==> src/rtl/symbol_mapper.sv <==
// symbol_mapper: serial bits to BPSK/QPSK/16-QAM constellation points.
//   Ports: clk, rst (async, active-high); mode[1:0], flush, in_bit, in_valid,
//   in_ready (bit input side); out_re/out_im[DATA_W-1:0], out_valid, out_ready
//   (symbol output side). Macro SYMBOL_MAPPER_QAM16_EN builds 16-QAM support;
//   without it mode 2 maps as QPSK.
`timescale 1ns/1ps
module symbol_mapper #(
   parameter int DATA_W = 16
) (
   input  logic              clk,
   input  logic              rst,
   input  logic [1:0]        mode,
   input  logic              flush,
   input  logic              in_bit,
   input  logic              in_valid,
   output logic              in_ready,
   output logic [DATA_W-1:0] out_re,
   output logic [DATA_W-1:0] out_im,
   output logic              out_valid,
   input  logic              out_ready
);
`ifdef SYMBOL_MAPPER_QAM16_EN
   localparam int SW = 4;
`else
   localparam int SW = 2;
`endif
   localparam int IW = $clog2(SW);
   // Round-half-up of fraction * 2^(DATA_W-1), done in integers; the 16-bit
   // values are pinned to the reference table.
   localparam longint S  = longint'(1) << (DATA_W - 1);
   localparam longint PV = (DATA_W == 16) ? 64'sd32767 : (64'sd65534 * S + 64'sd32768) / 64'sd65536;
   localparam longint AV = (DATA_W == 16) ? 64'sd23170 : (64'sd141421356 * S + 64'sd100000000) / 64'sd200000000;
   localparam logic signed [DATA_W-1:0] P = DATA_W'(PV);
   localparam logic signed [DATA_W-1:0] A = DATA_W'(AV);
`ifdef SYMBOL_MAPPER_QAM16_EN
   localparam longint LV  = (DATA_W == 16) ? 64'sd10362 : (64'sd63245554 * S + 64'sd100000000) / 64'sd200000000;
   localparam longint L3V = (DATA_W == 16) ? 64'sd31087 : (64'sd189736660 * S + 64'sd100000000) / 64'sd200000000;
   localparam logic signed [DATA_W-1:0] L  = DATA_W'(LV);
   localparam logic signed [DATA_W-1:0] L3 = DATA_W'(L3V);
`endif

   logic [1:0]               r_cnt, r_mode, w_mode, w_k1;
   logic [SW-1:0]            r_sh, w_bits;
   logic                     w_acc, w_last, w_load;
   logic signed [DATA_W-1:0] w_re, w_im;

   assign in_ready = ~(out_valid & ~out_ready);
   assign w_acc    = in_valid & in_ready;
   // Mode is taken live on the first bit of a group, then held for the rest.
`ifdef SYMBOL_MAPPER_QAM16_EN
   assign w_mode = (r_cnt != 2'd0) ? r_mode : (mode == 2'd3) ? 2'd1 : mode;
`else
   assign w_mode = (r_cnt != 2'd0) ? r_mode : (mode == 2'd0) ? 2'd0 : 2'd1;
`endif
   assign w_k1   = (w_mode == 2'd0) ? 2'd0 : (w_mode == 2'd2) ? 2'd3 : 2'd1;
   assign w_last = (r_cnt == w_k1);
   assign w_load = w_acc & ~flush & w_last;

   // Group bits including the one arriving now, b0 = first received.
   always_comb begin
      w_bits = r_sh;
      w_bits[r_cnt[IW-1:0]] = in_bit;
   end

   always_comb begin
      w_re = w_bits[0] ? P : -P;
      w_im = '0;
      if (w_mode == 2'd1) begin
         w_re = w_bits[0] ? A : -A;
         w_im = w_bits[1] ? A : -A;
      end
`ifdef SYMBOL_MAPPER_QAM16_EN
      // Gray pairs: sign from the first bit, inner level when the second is 1.
      if (w_mode == 2'd2) begin
         w_re = w_bits[0] ? (w_bits[1] ? L : L3) : (w_bits[1] ? -L : -L3);
         w_im = w_bits[2] ? (w_bits[3] ? L : L3) : (w_bits[3] ? -L : -L3);
      end
`endif
   end

   always_ff @(posedge clk or posedge rst) begin
      if (rst) begin
         r_cnt     <= '0;
         r_sh      <= '0;
         r_mode    <= 2'd1;
         out_valid <= 1'b0;
         out_re    <= '0;
         out_im    <= '0;
      end else begin
         if (flush) begin
            r_cnt <= '0;
            r_sh  <= '0;
         end else if (w_acc) begin
            r_mode <= w_mode;
            r_cnt  <= w_last ? 2'd0 : r_cnt + 2'd1;
            r_sh   <= w_last ? '0 : w_bits;
         end
         if (w_load) begin
            out_valid <= 1'b1;
            out_re    <= w_re;
            out_im    <= w_im;
         end else if (out_ready) begin
            out_valid <= 1'b0;
         end
      end
   end
endmodule

==> config.mk <==
export PLATFORM = asap7
export DESIGN_NAME = symbol_mapper
export DESIGN_NICKNAME = d
export VERILOG_FILES = /design/src/rtl/symbol_mapper.sv
export SDC_FILE = /design/constraint.sdc
export NUM_CORES = 1
export LEC_CHECK = 0
export BUFFER_PORTS_ARGS = -buffer_cell BUFx4_ASAP7_75t_R
export CORE_ASPECT_RATIO = 1.1
export CORE_UTILIZATION = 49
export CORNER = TC
export CTS_CLUSTER_DIAMETER = 30
export DETAILED_ROUTE_END_ITERATION = 7
export PLACE_DENSITY = 0.77
export SYNTH_ARGS = -nofsm -noshare
export SYNTH_HDL_FRONTEND = slang
export SYNTH_SLANG_ARGS = --single-unit
==> constraint.sdc <==
# times in ps, capacitances in fF
create_clock -name clk -period 280 [get_ports clk]
set_input_delay 0 -clock clk [delete_from_list [all_inputs] [get_ports clk]]
set_output_delay 0 -clock clk [all_outputs]
set_load 1 [all_outputs]
==> asap7_excerpts/config.mk <==
# From asap7/config.mk (excerpt)
# A value set with ?= is a default, which the design's own settings replace.
export DONT_USE_CELLS          = *x1p*_ASAP7* *xp*_ASAP7*
export DONT_USE_CELLS          += SDF* ICG*
export PLACE_DENSITY ?= 0.60
export MIN_ROUTING_LAYER       ?= M2
export MIN_CLK_ROUTING_LAYER   ?= M4
export MAX_ROUTING_LAYER       ?= M7
==> asap7_excerpts/tech.lef <==
# From asap7/lef/asap7_tech_1x_201209.lef (excerpt)
LAYER M2
  TYPE ROUTING ;
  DIRECTION HORIZONTAL ;
  WIDTH 0.018 ;
  PITCH 0.045 0.036 ;
END M2
LAYER M3
  TYPE ROUTING ;
  DIRECTION VERTICAL ;
  PITCH 0.036 ;
  WIDTH 0.018 ;
END M3
LAYER M4
  TYPE ROUTING ;
  DIRECTION HORIZONTAL ;
  PITCH 0.048 ;
  WIDTH 0.024 ;
END M4
LAYER M5
  TYPE ROUTING ;
  DIRECTION VERTICAL ;
  PITCH 0.048 ;
  WIDTH 0.024 ;
END M5
LAYER M6
  TYPE ROUTING ;
  DIRECTION HORIZONTAL ;
  PITCH 0.064 ;
  WIDTH 0.032 ;
END M6
LAYER M7
  TYPE ROUTING ;
  DIRECTION VERTICAL ;
  PITCH 0.064 ;
  WIDTH 0.032 ;
  TYPE ROUTING ;
  DIRECTION VERTICAL ;
END M7
# From asap7/lef/asap7sc7p5t_28_R_1x_220121a.lef (excerpt)
SITE asap7sc7p5t
  CLASS CORE ;
  SIZE 0.054 BY 0.270 ;
END asap7sc7p5t
==> asap7_excerpts/setRC.tcl <==
# From asap7/setRC.tcl (excerpt)
# Resistance in kohm and capacitance in fF, per um of wire. Final timing uses extracted values instead.
set_layer_rc -layer M2 -resistance 4.62311E-02 -capacitance 1.84542E-01
set_layer_rc -layer M3 -resistance 3.63251E-02 -capacitance 1.53955E-01
set_layer_rc -layer M4 -resistance 2.03083E-02 -capacitance 1.89434E-01
set_layer_rc -layer M5 -resistance 1.93005E-02 -capacitance 1.71593E-01
set_layer_rc -layer M6 -resistance 1.18619E-02 -capacitance 1.76146E-01
set_layer_rc -layer M7 -resistance 1.25311E-02 -capacitance 1.47030E-01
set_wire_rc -signal -resistance 3.23151E-02 -capacitance 1.73323E-01
set_wire_rc -clock -resistance 5.13971E-02 -capacitance 1.44549E-01
==> asap7_excerpts/cells.lib <==
/* An excerpt, not the whole library; the values are those that the flow read. Cells: for some kinds
   of gate, the type with the most total area after synthesis of run 1. It also covers part of the
   worst setup path after layout of run 1. Some of that path's arcs have their delay table, with
   only the index points near the path's slews and loads. Where several tables fit an arc's edges,
   the slowest sets its delay; tables that set no delay on this path are left out. All files have
   the units and conditions of the first. Other cells, attributes and tables are omitted. */
/* asap7/lib/NLDM/asap7sc7p5t_AO_RVT_TT_nldm_211120.lib.gz */
library (asap7sc7p5t_AO_RVT_TT_nldm_211120) {
  delay_model : table_lookup;
  capacitive_load_unit (1,ff);
  leakage_power_unit : "1pW";
  time_unit : "1ps";
  voltage_unit : "1V";
  input_threshold_pct_fall : 50;
  input_threshold_pct_rise : 50;
  nom_temperature : 25;
  nom_voltage : 0.7;
  output_threshold_pct_fall : 50;
  output_threshold_pct_rise : 50;
  slew_lower_threshold_pct_fall : 10;
  slew_lower_threshold_pct_rise : 10;
  slew_upper_threshold_pct_fall : 90;
  slew_upper_threshold_pct_rise : 90;
  operating_conditions (PVT_0P7V_25C) {
    process : 1;
    temperature : 25;
    voltage : 0.7;
  }
  lu_table_template (delay_template_7x7_x1) {
    variable_1 : input_net_transition;
    variable_2 : total_output_net_capacitance;
  }
  cell (AO21x2_ASAP7_75t_R) {
    area : 0.10206;
    pin (Y) {
      direction : output;
      function : "(A1 * A2) + (B)";
      timing () {
        related_pin : "A1";
        timing_sense : positive_unate;
        timing_type : combinational;
        cell_rise (delay_template_7x7_x1) {
          index_1 ("20, 40");
          index_2 ("5.76, 11.52, 23.04");
          values ( \
            "33.6409, 45.3794, 68.3283", \
            "37.6147, 49.3877, 72.2717" \
          );
        }
      }
    }
    pin (A1) {
      direction : input;
      capacitance : 0.556339;
    }
    pin (A2) {
      direction : input;
      capacitance : 0.5718;
    }
    pin (B) {
      direction : input;
      capacitance : 0.572446;
    }
  }
  cell (AOI21x1_ASAP7_75t_R) {
    area : 0.11664;
    leakage_power () {
      value : 126.959;
    }
    pin (Y) {
      direction : output;
      function : "(!A1 * !B) + (!A2 * !B)";
      timing () {
        related_pin : "B";
        timing_sense : negative_unate;
        timing_type : combinational;
        when : "(A1 * !A2)";
        cell_rise (delay_template_7x7_x1) {
          index_1 ("20, 40, 80");
          index_2 ("0.72, 1.44");
          values ( \
            "14.8806, 17.9231", \
            "19.17, 23.2923", \
            "24.8988, 30.3837" \
          );
        }
      }
    }
    pin (A1) {
      direction : input;
      capacitance : 1.11252;
    }
    pin (A2) {
      direction : input;
      capacitance : 0.963289;
    }
    pin (B) {
      direction : input;
      capacitance : 1.13437;
    }
  }
  cell (AOI22x1_ASAP7_75t_R) {
    area : 0.1458;
    pin (Y) {
      direction : output;
      function : "(!A1 * !B1) + (!A1 * !B2) + (!A2 * !B1) + (!A2 * !B2)";
      timing () {
        related_pin : "A2";
        timing_sense : negative_unate;
        timing_type : combinational;
        when : "(A1 * !B1 * B2)";
        cell_rise (delay_template_7x7_x1) {
          index_1 ("5, 10, 20");
          index_2 ("1.44, 2.88, 5.76");
          values ( \
            "14.3248, 20.0418, 31.2917", \
            "15.8025, 21.5058, 32.812", \
            "18.8984, 24.661, 35.9569" \
          );
        }
      }
    }
    pin (A1) {
      direction : input;
      capacitance : 1.07125;
    }
    pin (A2) {
      direction : input;
      capacitance : 1.20547;
    }
    pin (B1) {
      direction : input;
      capacitance : 0.977455;
    }
    pin (B2) {
      direction : input;
      capacitance : 1.12135;
    }
  }
}
/* asap7/lib/NLDM/asap7sc7p5t_INVBUF_RVT_TT_nldm_220122.lib.gz */
library (asap7sc7p5t_INVBUF_RVT_TT_nldm_211120) {
  cell (BUFx2_ASAP7_75t_R) {
    area : 0.0729;
    leakage_power () {
      value : 136.426;
    }
    pin (Y) {
      direction : output;
      function : "A";
    }
    pin (A) {
      direction : input;
      capacitance : 0.534279;
    }
  }
  cell (INVx1_ASAP7_75t_R) {
    area : 0.04374;
    leakage_power () {
      value : 51.1588;
    }
    pin (Y) {
      direction : output;
      function : "!A";
    }
    pin (A) {
      direction : input;
      capacitance : 0.619928;
    }
  }
}
/* asap7/lib/NLDM/asap7sc7p5t_SEQ_RVT_TT_nldm_220123.lib */
library (asap7sc7p5t_SEQ_RVT_TT_nldm_220123) {
  lu_table_template (delay_template_7x7) {
    variable_1 : input_net_transition;
    variable_2 : total_output_net_capacitance;
  }
  cell (DFFASRHQNx1_ASAP7_75t_R) {
    area : 0.37908;
    leakage_power () {
      value : 288.555;
    }
    pin (QN) {
      direction : output;
      function : "IQN";
      timing () {
        related_pin : "CLK";
        timing_sense : non_unate;
        timing_type : rising_edge;
        cell_fall (delay_template_7x7) {
          index_1 ("20, 40");
          index_2 ("2.88, 5.76");
          values ( \
            "72.3062, 85.7377", \
            "77.9739, 91.4094" \
          );
        }
      }
    }
    pin (CLK) {
      direction : input;
      capacitance : 0.462899;
    }
    pin (D) {
      direction : input;
      capacitance : 0.561679;
    }
    pin (RESETN) {
      direction : input;
      capacitance : 0.73979;
    }
    pin (SETN) {
      direction : input;
      capacitance : 1.07945;
    }
    ff (IQN,IQNN) {
      clear : "!SETN";
      clocked_on : "CLK";
      next_state : "!D";
      preset : "!RESETN";
    }
  }
}
/* asap7/lib/NLDM/asap7sc7p5t_SIMPLE_RVT_TT_nldm_211120.lib.gz */
library (asap7sc7p5t_SIMPLE_RVT_TT_nldm_211120) {
  lu_table_template (delay_template_7x7_x1) {
    variable_1 : input_net_transition;
    variable_2 : total_output_net_capacitance;
  }
  cell (AND2x4_ASAP7_75t_R) {
    area : 0.1458;
    pin (Y) {
      direction : output;
      function : "(A * B)";
      timing () {
        related_pin : "B";
        timing_sense : positive_unate;
        timing_type : combinational;
        cell_fall (delay_template_7x7_x1) {
          index_1 ("40, 80");
          index_2 ("2.88, 5.76");
          values ( \
            "29.9107, 33.0329", \
            "38.7101, 42.114" \
          );
        }
      }
    }
    pin (A) {
      direction : input;
      capacitance : 1.02282;
    }
    pin (B) {
      direction : input;
      capacitance : 0.986417;
    }
  }
  cell (NOR2x1_ASAP7_75t_R) {
    area : 0.08748;
    pin (Y) {
      direction : output;
      function : "(!A * !B)";
      timing () {
        related_pin : "A";
        timing_sense : negative_unate;
        timing_type : combinational;
        cell_fall (delay_template_7x7_x1) {
          index_1 ("40, 80");
          index_2 ("0.72, 1.44, 2.88");
          values ( \
            "18.1092, 21.9899, 28.065", \
            "24.4864, 29.4085, 37.7984" \
          );
        }
      }
    }
    pin (A) {
      direction : input;
      capacitance : 1.00136;
    }
    pin (B) {
      direction : input;
      capacitance : 1.01718;
    }
  }
}
* Word level (Yosys, flattened, before mapping)
Cells that the tools add are included.
** Cells by class
- Bitwise gates (word level) :: 7
- Equality and inequality tests :: 3
- $lt $le $gt $ge :: 2
- $add $sub $neg :: 1
- Reduce and logical (&&, ||, !) cells :: 7
- Multiplexer cells :: 20
** Operator list (count)
- two-way mux 16 bit :: 5
- two-way mux 2 bit :: 9
- nonzero test 2 bit :: 3
- bitwise AND 1 bit :: 4
- logical NOT 2 bit :: 2
- two-way mux 1 bit :: 4
- NOT 1 bit :: 3
- adder 2 x 1 -> 2 bit, second input constant :: 1
- bitwise mux 2 bit :: 1
- == test 2 x 1 -> 1 bit, second input constant :: 1
- == test 2 bit :: 1
- == test 2 bit, second input constant :: 1
- less-than comparator 1 x 2 -> 1 bit, second input constant :: 1
- AND reduction 2 bit :: 1
- demux 1 bit (select 1 bit) :: 1
- greater-or-equal comparator 1 bit, second input constant :: 1
- logical AND 1 bit :: 1
** Word-level totals
- Input port bits :: 8
- Logic and storage cells :: 46
- Flip-flop bits (word level) :: 39

* Depth between registers and ports, before layout
Gate-level depths: netlist of run 1.
- Depth after elaboration :: 10
- Gate-level depth with buffers :: 6

* Worst setup path before layout of run 1
Ideal clock, no wire load.
- Kind :: flip-flop to flip-flop
- Start point :: reg r_cnt[0]
- End point :: reg out_im[13]
- Cell stages (with the launch flop) :: 6
- Arrival :: 217.5 ps
- Clock period less this slack :: 241.1 ps
- Data required time :: 256.5 ps
- Library setup time :: 23.5 ps
- Setup slack :: 38.9 ps
- Path buffers :: 0
- Path through :: DFFASRHQNx1 AND2x4 OR3x1 OA21x2 OA211x2 AOI21x1
** On the way
- Cells in the longest elaborated chain, start to end :: 7
** Ends and longest elaborated chain
- start, declared :: line 42 : logic [1:0] r_cnt, r_mode, w_mode, w_k1;
- start signal, assigned :: line 95 : r_cnt <= w_last ? 2'd0 : r_cnt + 2'd1;
- less-than comparator 1 x 2 -> 1 bit (implied by the code) (tied with other cells) :: line 62 : w_bits[r_cnt[IW-1:0]] = in_bit;
- logical AND 1 bit (implied by the code) / two-way mux 2 bit (equally long branches) :: line 62, 53
- two-way mux 1 bit (implied by the code) / == test 2 bit (equally long branches) :: line 62, 55
- demux 1 bit (select 1 bit) / two-way mux 2 bit (equally long branches) :: line 62, 55
- bitwise mux 2 bit / two-way mux 2 bit (equally long branches) :: line 62, 55
- two-way mux 16 bit / == test 2 bit (equally long branches) :: line 70, 56
- two-way mux 16 bit / bitwise AND 1 bit (equally long branches) :: line 68, 57
- end signal, assigned :: line 101 : out_im <= w_im;
- end, declared :: line 18 : output logic [DATA_W-1:0] out_im,
Parallel ways exist; a longest one is shown, timed or not.
A chain may end at the register's enable or synchronous reset.

* Final worst setup path of run 1
- Start point :: reg r_cnt[1]
- End point :: reg out_re[14]
** On the way
- Cells in the longest elaborated chain, start to end :: 7
** Ends and longest elaborated chain
- nonzero test 2 bit :: line 53 : assign w_mode = (r_cnt != 2'd0) ? r_mode : (mode == 2'd0) ? 2'd0 : 2'd1;
- two-way mux 2 bit :: line 53
- == test 2 bit :: line 55 : assign w_k1 = (w_mode == 2'd0) ? 2'd0 : (w_mode == 2'd2) ? 2'd3 : 2'd1;
- two-way mux 2 bit (2 in a row) :: line 55
- == test 2 bit :: line 56 : assign w_last = (r_cnt == w_k1);
- bitwise AND 1 bit :: line 57 : assign w_load = w_acc & ~flush & w_last;
- end signal, assigned :: line 100 : out_re <= w_re;
- end, declared :: line 17 : output logic [DATA_W-1:0] out_re,
Parallel ways exist; a longest one is shown, timed or not.

* The excerpt's cells in the synthesized netlist of run 1
** Cells by type
- DFFASRHQNx1 :: count 15, area 5.686 um^2
- BUFx2 :: count 25, area 1.822 um^2
- INVx1 :: count 19, area 0.831 um^2
- AOI21x1 :: count 7, area 0.816 um^2
- NOR2x1 :: count 5, area 0.437 um^2
- AND2x4 :: count 1, area 0.146 um^2
- AOI22x1 :: count 1, area 0.146 um^2
- AO21x2 :: count 1, area 0.102 um^2
- other types (16) :: count 35, area 3.368 um^2
- all cells :: count 109, area 13.355 um^2

* Cell delays on the worst setup path of the routed design of run 1
Loads are pin plus wire capacitance. Wire resistance can move a delay away from a plain table lookup.
** Start of the path
- Kind :: flip-flop to flip-flop
- Clock arrival at the launching flip-flop :: 42.4 ps
** Arcs
- DFFASRHQNx1 :: arc CLK->QN, transitions rise->fall, input wire delay 0.0 ps, input transition 26.2 ps, fanout 5, output load 4.27 fF, arc delay 80.4 ps
- AND2x4 :: arc B->Y, transitions fall->fall, input wire delay 0.4 ps, input transition 49.2 ps, fanout 5, output load 4.44 fF, arc delay 33.5 ps
- AOI22x1 :: arc A2->Y, transitions fall->rise, input wire delay 0.2 ps, input transition 13.8 ps, fanout 3, output load 2.17 fF, arc delay 19.8 ps
- AO21x2 :: arc A1->Y, transitions rise->rise, input wire delay 0.1 ps, input transition 32.7 ps, fanout 13, output load 12.66 fF, arc delay 49.7 ps
- NOR2x1 :: arc A->Y, transitions rise->fall, input wire delay 0.9 ps, input transition 62.8 ps, fanout 2, output load 1.85 fF, arc delay 28.3 ps
- AOI21x1 :: arc B->Y, transitions fall->rise, input wire delay 0.1 ps, input transition 29.3 ps, fanout 1, output load 0.83 fF, arc delay 17.4 ps
** End of the path
- Arrival :: 273.3 ps
- Data required time :: 304.3 ps
- Setup slack :: 30.9 ps

==> results of run 1 <==
cells by family (layout without fill, tap and decap cells):
group / Yosys count / count (layout)
buf+inv: 45 / 68
compound gates: 23 / 23
flops: 15 / 15
other cells: 2 / 16
simple gates: 23 / 23
xor+xnor: 1 / 1
repair_timing:
item	in CTS	in global routing
hold endpoints to repair	16	0
hold buffers	3	0
gates resized for setup	0	0
worst reg2reg max path, delay by kind of cell (launching register included):
family,cells,stage delay [ps]
AOI/OAI and AO/OA,3,87
DFF,1,80
and+or+nand+nor,2,63
power by group through the flow:
stage / logic, mW / registers, mW / clock network, mW
2_1_floorplan: 0.0991 / 0.0857 / 0
3_3_place_gp: 0.159 / 0.0865 / 0
3_5_place_dp: 0.161 / 0.0865 / 0
4_1_cts: 0.162 / 0.0848 / 0.0347
5_1_grt: 0.168 / 0.0856 / 0.0373
6_report: 0.159 / 0.0846 / 0.0340
per-stage QoR:
stage / setup slack [ps] / util / hold slack (ps)
4_1_cts: 30.7 / 0.709 / 5.59
2_1_floorplan: 38.9 / - / 10.0
6_report: 30.9 / 0.709 / 6.11
5_1_grt: 19.8 / 0.709 / 3.60
3_5_place_dp: 29.7 / 0.689 / 34.7
3_3_place_gp: 36.5 / 0.689 / 34.0
sequential cells by signal, summed over array words and instances (netlist names):
signal and count:
r_sh 2, out_valid 1, r_cnt 2, r_mode 2
out_re 5, out_im 3
cells in the final DEF (no fill, tap or decap), drive strengths merged:
master and n:
AND3 3, TIELO 1, NAND2 4, OAI21 2
DFFASRHQN 15, OA211 2, AOI22 1, XNOR2 1
INV 19, AO21 7, OA21 2, TIEHI 15
OR2 2, OR4 1, OR3 1, AO32 2
BUF 49, NOR2 5, AND4 1, AND2 6
AOI21 7
cell type report:
| type | instances | area [µm²] | area share |
|---|---|---|---|
| Sequential cell | 15 | 5.69 | 0.318 |
| Inverter | 19 | 0.831 | 0.0465 |
| Tap cell | 38 | 1.11 | 0.0620 |
| Tie cell | 16 | 0.700 | 0.0392 |
| Clock buffer | 4 | 0.292 | 0.0163 |
| Multi-Input combinational cell | 47 | 4.78 | 0.268 |
| Timing Repair Buffer | 45 | 4.48 | 0.250 |
routing by layer:
layer | vias to the layer above | part of all wire
M1 | 374 | -
M6 | 0 | 0
M2 | 486 | 0.32
M5 | 0 | 0.090
M4 | 27 | 0.082
M7 | - | 0
M3 | 73 | 0.50
path summary, 6_finish.rpt:
kind | startpoint | slack, ps | endpoint | depth (start not counted)
max | r_cnt[1] | 31 | out_re[14] | 5
min | out_ready | 6 | out_valid | 4
max reg2reg | r_cnt[1] | 31 | out_re[14] | 5
min reg2reg | out_im[14] | 57 | out_im[14] | 1
max in group asynchronous | rst | 225 | r_mode[0] | 5
min in group asynchronous | rst | 16 | out_re[13] | 5
==> impl_summary.md, run 1 <==
STA
The setup TNS is 0 ps. The minimum period implied by the final worst setup slack is 249 ps. Setup violations remaining at the end of the flow were counted as 0. For this run, the top clock speed supported by timing is 4.02 GHz. The transition time at the pin with the least slew margin is 62.8 ps.

The worst clock skew on the final layout is 2.92 ps. The worst pin sits at a relative slew slack of 0.804. The count of pins over their slew limit is 0. The final hold violation count came to 0.

The ratio of final minimum period to clock period is 0.890. Setup repair after global routing left no endpoint under its margin.

Route
The final layout contains routed wiring with a total length of 244 µm. The sum of M3 wire segment lengths after detailed routing is 122 µm. For this block, wires on M2 add up to 78 µm. After detailed routing, the M4 layer carries 20 µm of wire. The number of DRC violations after detailed-routing iteration 0 is 8. Dividing the detail-routed via count by the number of cells gives 5.22. The routed layout has 960 vias. After detailed routing, the average wire length per cell comes to 1.33 µm. The first detailed-routing pass ran for 2 iterations. The count of unresolved DRC violations after routing is 0. The detail route stage leaves a number of antenna-violating nets equal to 0.

Worst setup path
The signal on the critical path passes through AND2x4, AOI22x1, AO21x2, NOR2x1, AOI21x1. The gate family responsible for the most delay along the worst path is compound AO/OA/AOI/OAI gates. The startpoint type of the worst setup path is a register. STA classifies the critical path endpoint as a register. The largest individual stage delay along the critical path comes from the cell DFFASRHQNx1. The longest individual stage delay on the worst path is 80 ps.

The data arrival time of the critical path is 273 ps. Along the worst path, the maximum fanout reaches 13. The critical path class is register to register. The required time of the worst setup path is 304 ps. The number of buffers and inverters on the critical path is 0.

Yosys
After synthesis, the most frequently instantiated cells are BUFx2, INVx1, DFFASRHQNx1, AOI21x1, AO21x1. Synthesis inferred 15 register bits. The most common cell in the netlist is BUFx2. The synthesized netlist contains 24 unique library cells. The async set or reset register ratio after synthesis is 1.00. The post-synthesis xor/xnor area fraction is 0.0131. The area fraction of the dominant cell type after synthesis is 0.426. The share of the Yosys chip area taken by registers is 0.426. Ranked by total cell area, the synthesized netlist is headed by DFFASRHQNx1, BUFx2, INVx1. The per-instance average area after synthesis is 0.123 µm².

The basic-gate share of the synthesized area counting and, or, nand and nor cells is 0.158. The share of synthesized cell area in full adder, half adder and majority cells is 0. After synthesis, the largest family of logic cells by area is buffers and inverters. The cell count after synthesis came out at 109. In the synthesized netlist the dominant register cell turns out to be DFFASRHQNx1. The cell area that synthesis handed to floorplanning was 13.4 µm².

The biggest area contributor in the post-synthesis netlist is DFFASRHQNx1. The share of the synthesized area in compound gates (AO/OA/AOI/OAI) came to 0.187. For this run, the number of Yosys warnings is 1.

Placed design
The count of buffers added on input and output ports is 40. The post-detailed-placement half-perimeter wirelength is 211 µm. The post-placement cell area is 17.4 µm². The global placer's final weighted congestion is 0.471. The instance count after placement with tap cells included is 177.

Clock network
The number of clock sinks is 15. TritonCTS built the clock tree. The clock passes through at most 2 buffers.

After clock tree synthesis, the clock-pin slew on the worst setup and hold paths is 26 ps. The deepest level of the CTS H-tree is 1. The buffer type at the clock tree root is BUFx2. The clock network latency to the later pin of the worst-skew pair is 42 ps. Clock tree synthesis inserted a total of 3 buffers. Post-CTS timing repair inserted 0 buffers for setup.

Layout
The number of nets in the final layout is 155. The number of antenna diodes in the final layout is 0. The synthesis-to-layout area growth is 33.8%.

Once layout is done, the placed cells without fillers occupy 17.9 µm². The ratio of cells with drive above 1 in the final layout is 0.432. The count of filler cells inserted in the layout is 153.

The non-filler instance count after layout is 184.

Floorplanning
42 I/O pins were placed. The core region is 25.2 µm². The die outline height is 7.48 µm. The starting density of the core is 0.530. The die covers 52.2 µm². The floorplan has 19 rows. The floorplan step set the die width to 6.98 µm.

Global routing
For this run, global-route usage on M4 was measured as 0.0214. The global-route M2 utilization is 0.108. The number of global-route vias before repair is 974. The first global-routing pass estimated 414 µm of wire. Entering global routing, the biggest net connects 16 pins. The total overflow left after global routing is 0.

The total track usage is 0.0604. The layer flagged by global routing as most heavily used is M3. In the global route stage, M3 resource usage came out at 0.127.

Power
Of the total power, the clock network draws 0.122. The share of total power in sequential cells is 0.304. The worst-case IR drop observed on VDD is 6710 µV.

The fraction of power consumed by combinational cells is 0.573. The total power is 0.278 mW. Cell internal power was estimated by the tool at 0.187 mW. Power spread over the standard cell area amounts to 15500 nW/µm². The switching power as a share of total power is 0.326.

The net load switching power is 0.0906 mW. The leakage power summed over all cells is 14.1 nW.

Hold path
The kind of path behind the tightest hold check is input port to register.

Run status
The flow ran to the end, and the final reports show no timing, DRC or antenna violations.

Run
The tool flagged a number of max-cap violations equal to 0.
(Power assumes the default switching activity.)
==> run 2, diff against run 1 <==
--- a/config.mk
+++ b/config.mk
@@ -11,7 +11,7 @@
 export CORNER = TC
 export CTS_CLUSTER_DIAMETER = 30
 export DETAILED_ROUTE_END_ITERATION = 7
-export PLACE_DENSITY = 0.77
+export PLACE_DENSITY = 0.89
 export SYNTH_ARGS = -nofsm -noshare
 export SYNTH_HDL_FRONTEND = slang
 export SYNTH_SLANG_ARGS = --single-unit
==> impl_summary.md, run 2 (synthesized netlist as in run 1, its figures left out) <==
Floorplanning
After floorplanning, the core was divided into 19 placement rows. The die outline height is 7.48 µm. For this configuration, the core starts out at a cell density of 0.530. The floorplan step defined a die boundary enclosing 52.2 µm². The core area is 25.2 µm². 42 I/O pins were placed.

The horizontal extent of the die is 6.98 µm.

Route
After detailed routing, the average wire length per cell comes to 1.26 µm. The total wire length is 229 µm. The routed layout has 929 vias. The detail route stage leaves a number of antenna-violating nets equal to 0. The detailed-router iteration count before antenna repair is 3. The count of unresolved DRC violations after routing is 0. After detailed routing, the M3 layer carries 105 µm of wire. After the first detailed-routing iteration, the DRC count stood at 27.

The routed via count divided by cell count is 5.10. In the final routing, the length of wire on M2 measures 85 µm. The total length of routed M4 wires is 17 µm.

Layout
The final core area utilization is 0.703. The number of antenna repair diodes is 0. Leaving out fill and tap cells, the most frequent cells in the layout are BUFx4, INVx1, DFFASRHQNx1, TIEHIx1, AOI21x1. The largest registers in the layout are out_re: 5 flops, out_im: 3 flops. The area growth from synthesis to layout is 32.6%. The number of nets in the final layout is 153. The ratio of cells with drive above 1 in the final layout is 0.424.

The register with the most flip-flops in the layout has 5 of them. Counting flops per register, the top entry is out_re. Leaving out fill and tap cells, the most frequent cell in the layout is BUFx4. The non-filler instance count after layout is 182.

Run
The max capacitance violation total is 0.

Worst setup path
The critical path goes through AND2x4, AOI22x1, AO21x2, NOR2x1, AOI21x1. Of all nets on the critical path, the largest fanout is 13. For the worst setup path, the data required time is 304 ps. The flop-to-flop setup slack is 32 ps.

The largest single stage delay on the critical path is 80 ps. The startpoint of the most critical register-to-register path is r_cnt[1]. In this run the critical register-to-register path is captured at out_re[14]. The kind of end point of the critical path is a register. The most critical setup path has its startpoint at r_cnt[1].

The worst setup path is of the register to register kind. The number of buffers and inverters on the critical path is 0. Grouping stages by cell kind, the critical path spends the most delay in compound AO/OA/AOI/OAI gates. For the worst setup path, the data arrival time is 272 ps. The startpoint type of the worst setup path is a register. The count of cells along the worst register-to-register path is 5.

The critical-path cell with the highest stage delay is DFFASRHQNx1.

Clock network
Post-CTS repair changed the size of 0 cells. The count of hold-fix buffers inserted at cts is 2. The buffer type at the clock tree root is BUFx2. CTS built an H-tree with a depth of 1.

Clock-pin slew was measured on the worst setup and hold paths at 26 ps. The number of clock sinks is 15. Post-CTS timing repair inserted 0 buffers for setup. The clock tree from TritonCTS is built.

Clock latency on the worst-skew pair, taken at its later pin, is 42 ps. TritonCTS created 3 clock buffers. The worst-case clock buffer depth is 2.

Power
In this run the power density over the cells is 15600 nW/µm². For this design the static power due to leakage is 13.9 nW. VDD sags by at most 5870 µV.

The completed layout was analyzed and its total power is 0.277 mW.

Global routing
For this run, the total global-route usage over all layers was measured as 0.0562. Summed over all layers, the global routing overflow is 0. The first global-routing pass estimated 385 µm of wire. The number of global-route vias before repair is 925. The maximum number of pins on one net before global-route repair is 16.

Run status
The run finished with clean final reports.

STA
Headroom to the max-slew limit came out at 0.599. The final hold violation count is 0. Setup violations remaining at the end of the flow were counted as 0.

The maximum clock frequency is 4.03 GHz. Setup repair after global routing left no endpoint under its margin. The minimum period implied by the final worst setup slack is 248 ps.

The count of pins over their slew limit is 0. Across all setup checks in the final design, the least slack found is 32.0 ps. For the pin with the worst max-slew slack, the measured transition is 128 ps. Summed over all failing endpoints, the final setup total negative slack is 0 ps. The worst clock skew on the final layout is 3.00 ps. Dividing the final minimum period by the clock period gives 0.886.

Placed design
Timing analysis after detailed placement gives a worst setup slack of 29.9 ps. The instance count after placement with tap cells included is 176. The post-detailed-placement half-perimeter wirelength is 201 µm. The global placer's final weighted congestion is 0.469. Input and output buffers added on the ports amount to 40.

Hold path
Counting instances, the worst hold path has a depth of 4. The endpoint of the worst hold path is out_valid. The worst hold path belongs to the class input port to register. The hold path startpoint is out_ready.
==> run 2: changes by cell type in the layout (fill, tap and decap cells not counted), sizes merged <==
cell  delta
BUF      -2
==> run 2: layout make-up <==
cell class                 instances  area [µm²]
sequential                        15        5.69
multi-input combinational         47        4.78
inverter                          19       0.831
fill                             147        7.49
clock buffer                       4       0.292
tie                               16       0.700
timing repair buffer              43        4.32
tap                               38        1.11
==> run 2: worst reg2reg max path, delay by kind of cell (launching register included) <==
family          cells  stage delay (ps)
compound gates      3               87
flops               1               80
simple gates        2               63
==> run 2: per-stage QoR <==
| step | hold WS [ps] | cell area [µm²] |
|---|---|---|
| 2_1_floorplan | 10.0 | 14.0 |
| 3_3_place_gp | 40.1 | 17.3 |
| 3_5_place_dp | 40.1 | 17.3 |
| 4_1_cts | 4.11 | 17.7 |
| 5_1_grt | 3.33 | 17.7 |
| 6_report | 5.00 | 17.7 |
==> run 2: worst max-delay path by stage <==
stage                             to  slack (ps)  cells after the start
after CTS                 out_re[14]          32                      5
after detailed placement  out_re[14]          30                      5
after floorplan           out_im[13]          39                      5
after global placement    out_re[14]          37                      5
after global routing      out_re[14]          23                      5
final                     out_re[14]          32                      5
==> run 2: report_power, final <==
group	internal (mW)	leakage, nW	switching, mW
logic	0.0986	11.1	0.0598
registers	0.0737	2.56	0.0109
clock network	0.0145	0.273	0.0193
total	0.187	13.9	0.0900
==> run 2: layer usage <==
| metal | vias up | part of all wire | global-route usage |
|---|---|---|---|
| M6 | 0 | 0 | 0 |
| M1 | 370 | - | - |
| M2 | 482 | 0.37 | 0.111 |
| M5 | 0 | 0.087 | 0.0422 |
| M4 | 21 | 0.074 | 0.0198 |
| M3 | 56 | 0.46 | 0.105 |
| M7 | - | 0 | 0 |
==> run 3, diff against run 2 <==
--- a/config.mk
+++ b/config.mk
@@ -7,11 +7,12 @@
 export LEC_CHECK = 0
 export BUFFER_PORTS_ARGS = -buffer_cell BUFx4_ASAP7_75t_R
 export CORE_ASPECT_RATIO = 1.1
-export CORE_UTILIZATION = 49
+export CORE_UTILIZATION = 51
 export CORNER = TC
+export CTS_BUF_LIST = BUFx8_ASAP7_75t_R
 export CTS_CLUSTER_DIAMETER = 30
 export DETAILED_ROUTE_END_ITERATION = 7
-export PLACE_DENSITY = 0.89
+export PLACE_DENSITY = 0.92
 export SYNTH_ARGS = -nofsm -noshare
 export SYNTH_HDL_FRONTEND = slang
 export SYNTH_SLANG_ARGS = --single-unit
==> impl_summary.md, run 3 (synthesized netlist as in run 1, its figures left out) <==
Run status
The flow ran to the end, and the final reports show no timing, DRC or antenna violations.

Layout
In the layout the commonest cells are BUFx4, INVx1, DFFASRHQNx1, TIEHIx1, AOI21x1. The leading cell type in the layout, fill and taps excluded is BUFx4. 0 antenna diodes ended up in the layout. The number of nets in the final layout is 152. The register with the highest flop count is out_re. Once layout is done, the placed cells without fillers occupy 17.9 µm². The sequential cells in the finished layout cover a total of 5.69 µm². The multi-input gate area in the final layout is 4.78 µm². The register with the most flip-flops in the layout has 5 of them. In the final layout, the registers with the most flip-flops are out_re: 5 flops, out_im: 3 flops. After filler insertion, the fill cell instance count of the layout stands at 133. Of the cells placed in the final design, the portion with a size suffix greater than 1 is 0.413. The synthesis-to-layout area growth is 34.1%.

Global routing
In the global route stage, M4 resource usage came out at 0.0137. The number of global-route vias before repair came to 932. For this run, the total global-route usage over all layers was measured as 0.0625. Entering global routing, the biggest net connects 16 pins. After global routing the overflow that remains totals 0.

The first global-routing pass estimated 403 µm of wire. In the global route stage, M2 resource usage came out at 0.134. M2 is the most crowded layer. In the global route stage, M3 resource usage came out at 0.120.

Clock network
The number of buffers added by the clock tree synthesis step is 3. TritonCTS built the clock tree. CTS saw 15 sinks. The deepest level of the CTS H-tree is 1. The tree is rooted in a BUFx8. The worst-case clock buffer depth is 2. The clock reaches the later pin of the worst-skew pair after 43 ps.

The clock transition at the registers of the reported paths is 13 ps.

Power
Of the total power, the clock network draws 0.191. Across the VDD grid, the largest voltage drop is 7530 µV. Of the total power, combinational logic draws 0.523. The switching power as a share of total power is 0.303.

The net load switching power is 0.0910 mW. Dividing total power by cell area gives a power density of 16800 nW/µm². The leakage power summed over all cells is 14.2 nW.

The total power is 0.300 mW. The internal power summed over all cells is 0.209 mW. The share of total power in sequential cells is 0.286.

STA
The setup TNS is 0 ps. The worst hold slack after final layout is 9.18 ps. Setup repair after global routing left no endpoint under its margin. The count of pins over their slew limit came to 0. The final hold violation count came to 0.

In this run the tightest slew margin relative to its limit is 0.616. The ratio of final minimum period to clock period is 0.918. The maximum clock frequency is 3.89 GHz. Setup violations remaining at the end of the flow were counted as 0. At the pin with the least slew margin, the transition time is 123 ps.

The clock arrives with 1.37 ps of skew. The smallest clock period supported by the final layout is computed as 257 ps.

Placed design
The global placer's final weighted congestion is 0.462. Summed over all nets, the half-perimeter wirelength after detailed placement is 199 µm. The post-placement cell area is 17.2 µm². The number of I/O port buffers is 40.

Worst setup path
The critical path class is register to register. The signal on the critical path passes through AND2x4, AOI22x1, AO21x2, NOR2x1, AOI21x1. Measured in cells, the most critical reg-to-reg path has a length of 5. The flop-to-flop setup slack is 23 ps. Of all nets on the critical path, the largest fanout is 13.

The longest individual stage delay on the worst path is 85 ps. The startpoint identified for the worst register-to-register timing path is r_cnt[0]. The startpoint type of the worst setup path is a register. In this run the critical register-to-register path is captured at out_im[1].

The kind of end point of the critical path is a register. At the worst endpoint, the required time is 305 ps. The critical-path cell with the highest stage delay is DFFASRHQNx1.

At the worst endpoint, the arrival time is 282 ps.

Floorplanning
The horizontal extent of the die is 6.88 µm. The floorplan step defined a die boundary enclosing 50.7 µm². The die outline height is 7.37 µm.

The total area inside the core boundary comes to 24.7 µm². The starting density of the core is 0.542. The floorplan row count is 19. Pin placement for this block handled 42 I/O pins.

Route
The routed design uses 114 µm of M3 wire. The total length of routed M4 wires is 17 µm. The number of vias after detailed routing is 951. The wire length per cell is 1.31 µm. The routed via count divided by cell count is 5.25. In this run, the number of DRC markers left after iteration 0 of detailed routing was 17.

The routed design has 237 µm of wire. The final antenna-violating net count is 0. The detailed-router iteration count before antenna repair is 2.

The M2 layer wirelength in the final routing is 84 µm. In the routed design, unresolved DRC markers number 0.

Run
The max capacitance violation total is 0.

Hold path
The kind of path behind the tightest hold check is input port to async pin.
## run 3: final cells by class
| type | instances | share of cell area |
|---|---|---|
| tie cells | 16 | 0.0391 |
| well taps | 38 | 0.0619 |
| repair buffers | 42 | 0.236 |
| inverters | 19 | 0.0464 |
| clock inverters | 1 | 0.00244 |
| multi-input cells | 47 | 0.267 |
| flip-flops and latches | 15 | 0.318 |
| clock buffers | 3 | 0.0293 |
## run 3: worst max-delay path by stage
stage,start,endpoint,slack (ps)
3_5_place_dp,r_cnt[0],out_im[1],18
4_1_cts,r_cnt[0],out_im[1],24
2_1_floorplan,r_cnt[0],out_im[13],39
3_3_place_gp,r_cnt[0],out_im[1],26
6_report,r_cnt[0],out_im[1],23
5_1_grt,r_cnt[0],out_im[1],12
## run 3: worst max-delay path, delay by kind of cell (launching register included)
kind               cells  cell delay, ps
and+or+nand+nor        2              67
DFF                    1              85
AOI/OAI and AO/OA      3              86
## run 3: what timing repair did
action,4_1_cts,5_1_grt
hold buffers,2,0
setup buffers,0,0
endpoints found under the hold margin,15,0
gates resized for setup,0,0
## run 3: per-stage QoR
| stage | util | worst slack (ps) | instances |
|---|---|---|---|
| global placement | 0.697 | 25.6 | 175 |
| floorplan | - | 38.9 | 123 |
| detailed placement | 0.697 | 18.0 | 175 |
| global route | 0.726 | 12.0 | 181 |
| finish | 0.726 | 22.9 | 181 |
| CTS | 0.726 | 24.5 | 181 |
## run 3: power by group through the flow
stage / clock network, mW / logic, mW / registers (mW)
finish: 0.0572 / 0.157 / 0.0860
detailed placement: 0 / 0.159 / 0.0874
global placement: 0 / 0.156 / 0.0870
CTS: 0.0580 / 0.160 / 0.0863
global route: 0.0594 / 0.166 / 0.0871
floorplan: 0 / 0.0991 / 0.0857
## run 3: metal layers
metal | part of all wire | vias to the layer above
M1 | - | 367
M2 | 0.35 | 489
M3 | 0.48 | 69
M4 | 0.072 | 26
M5 | 0.089 | 0
M6 | 0 | 0
M7 | 0 | -
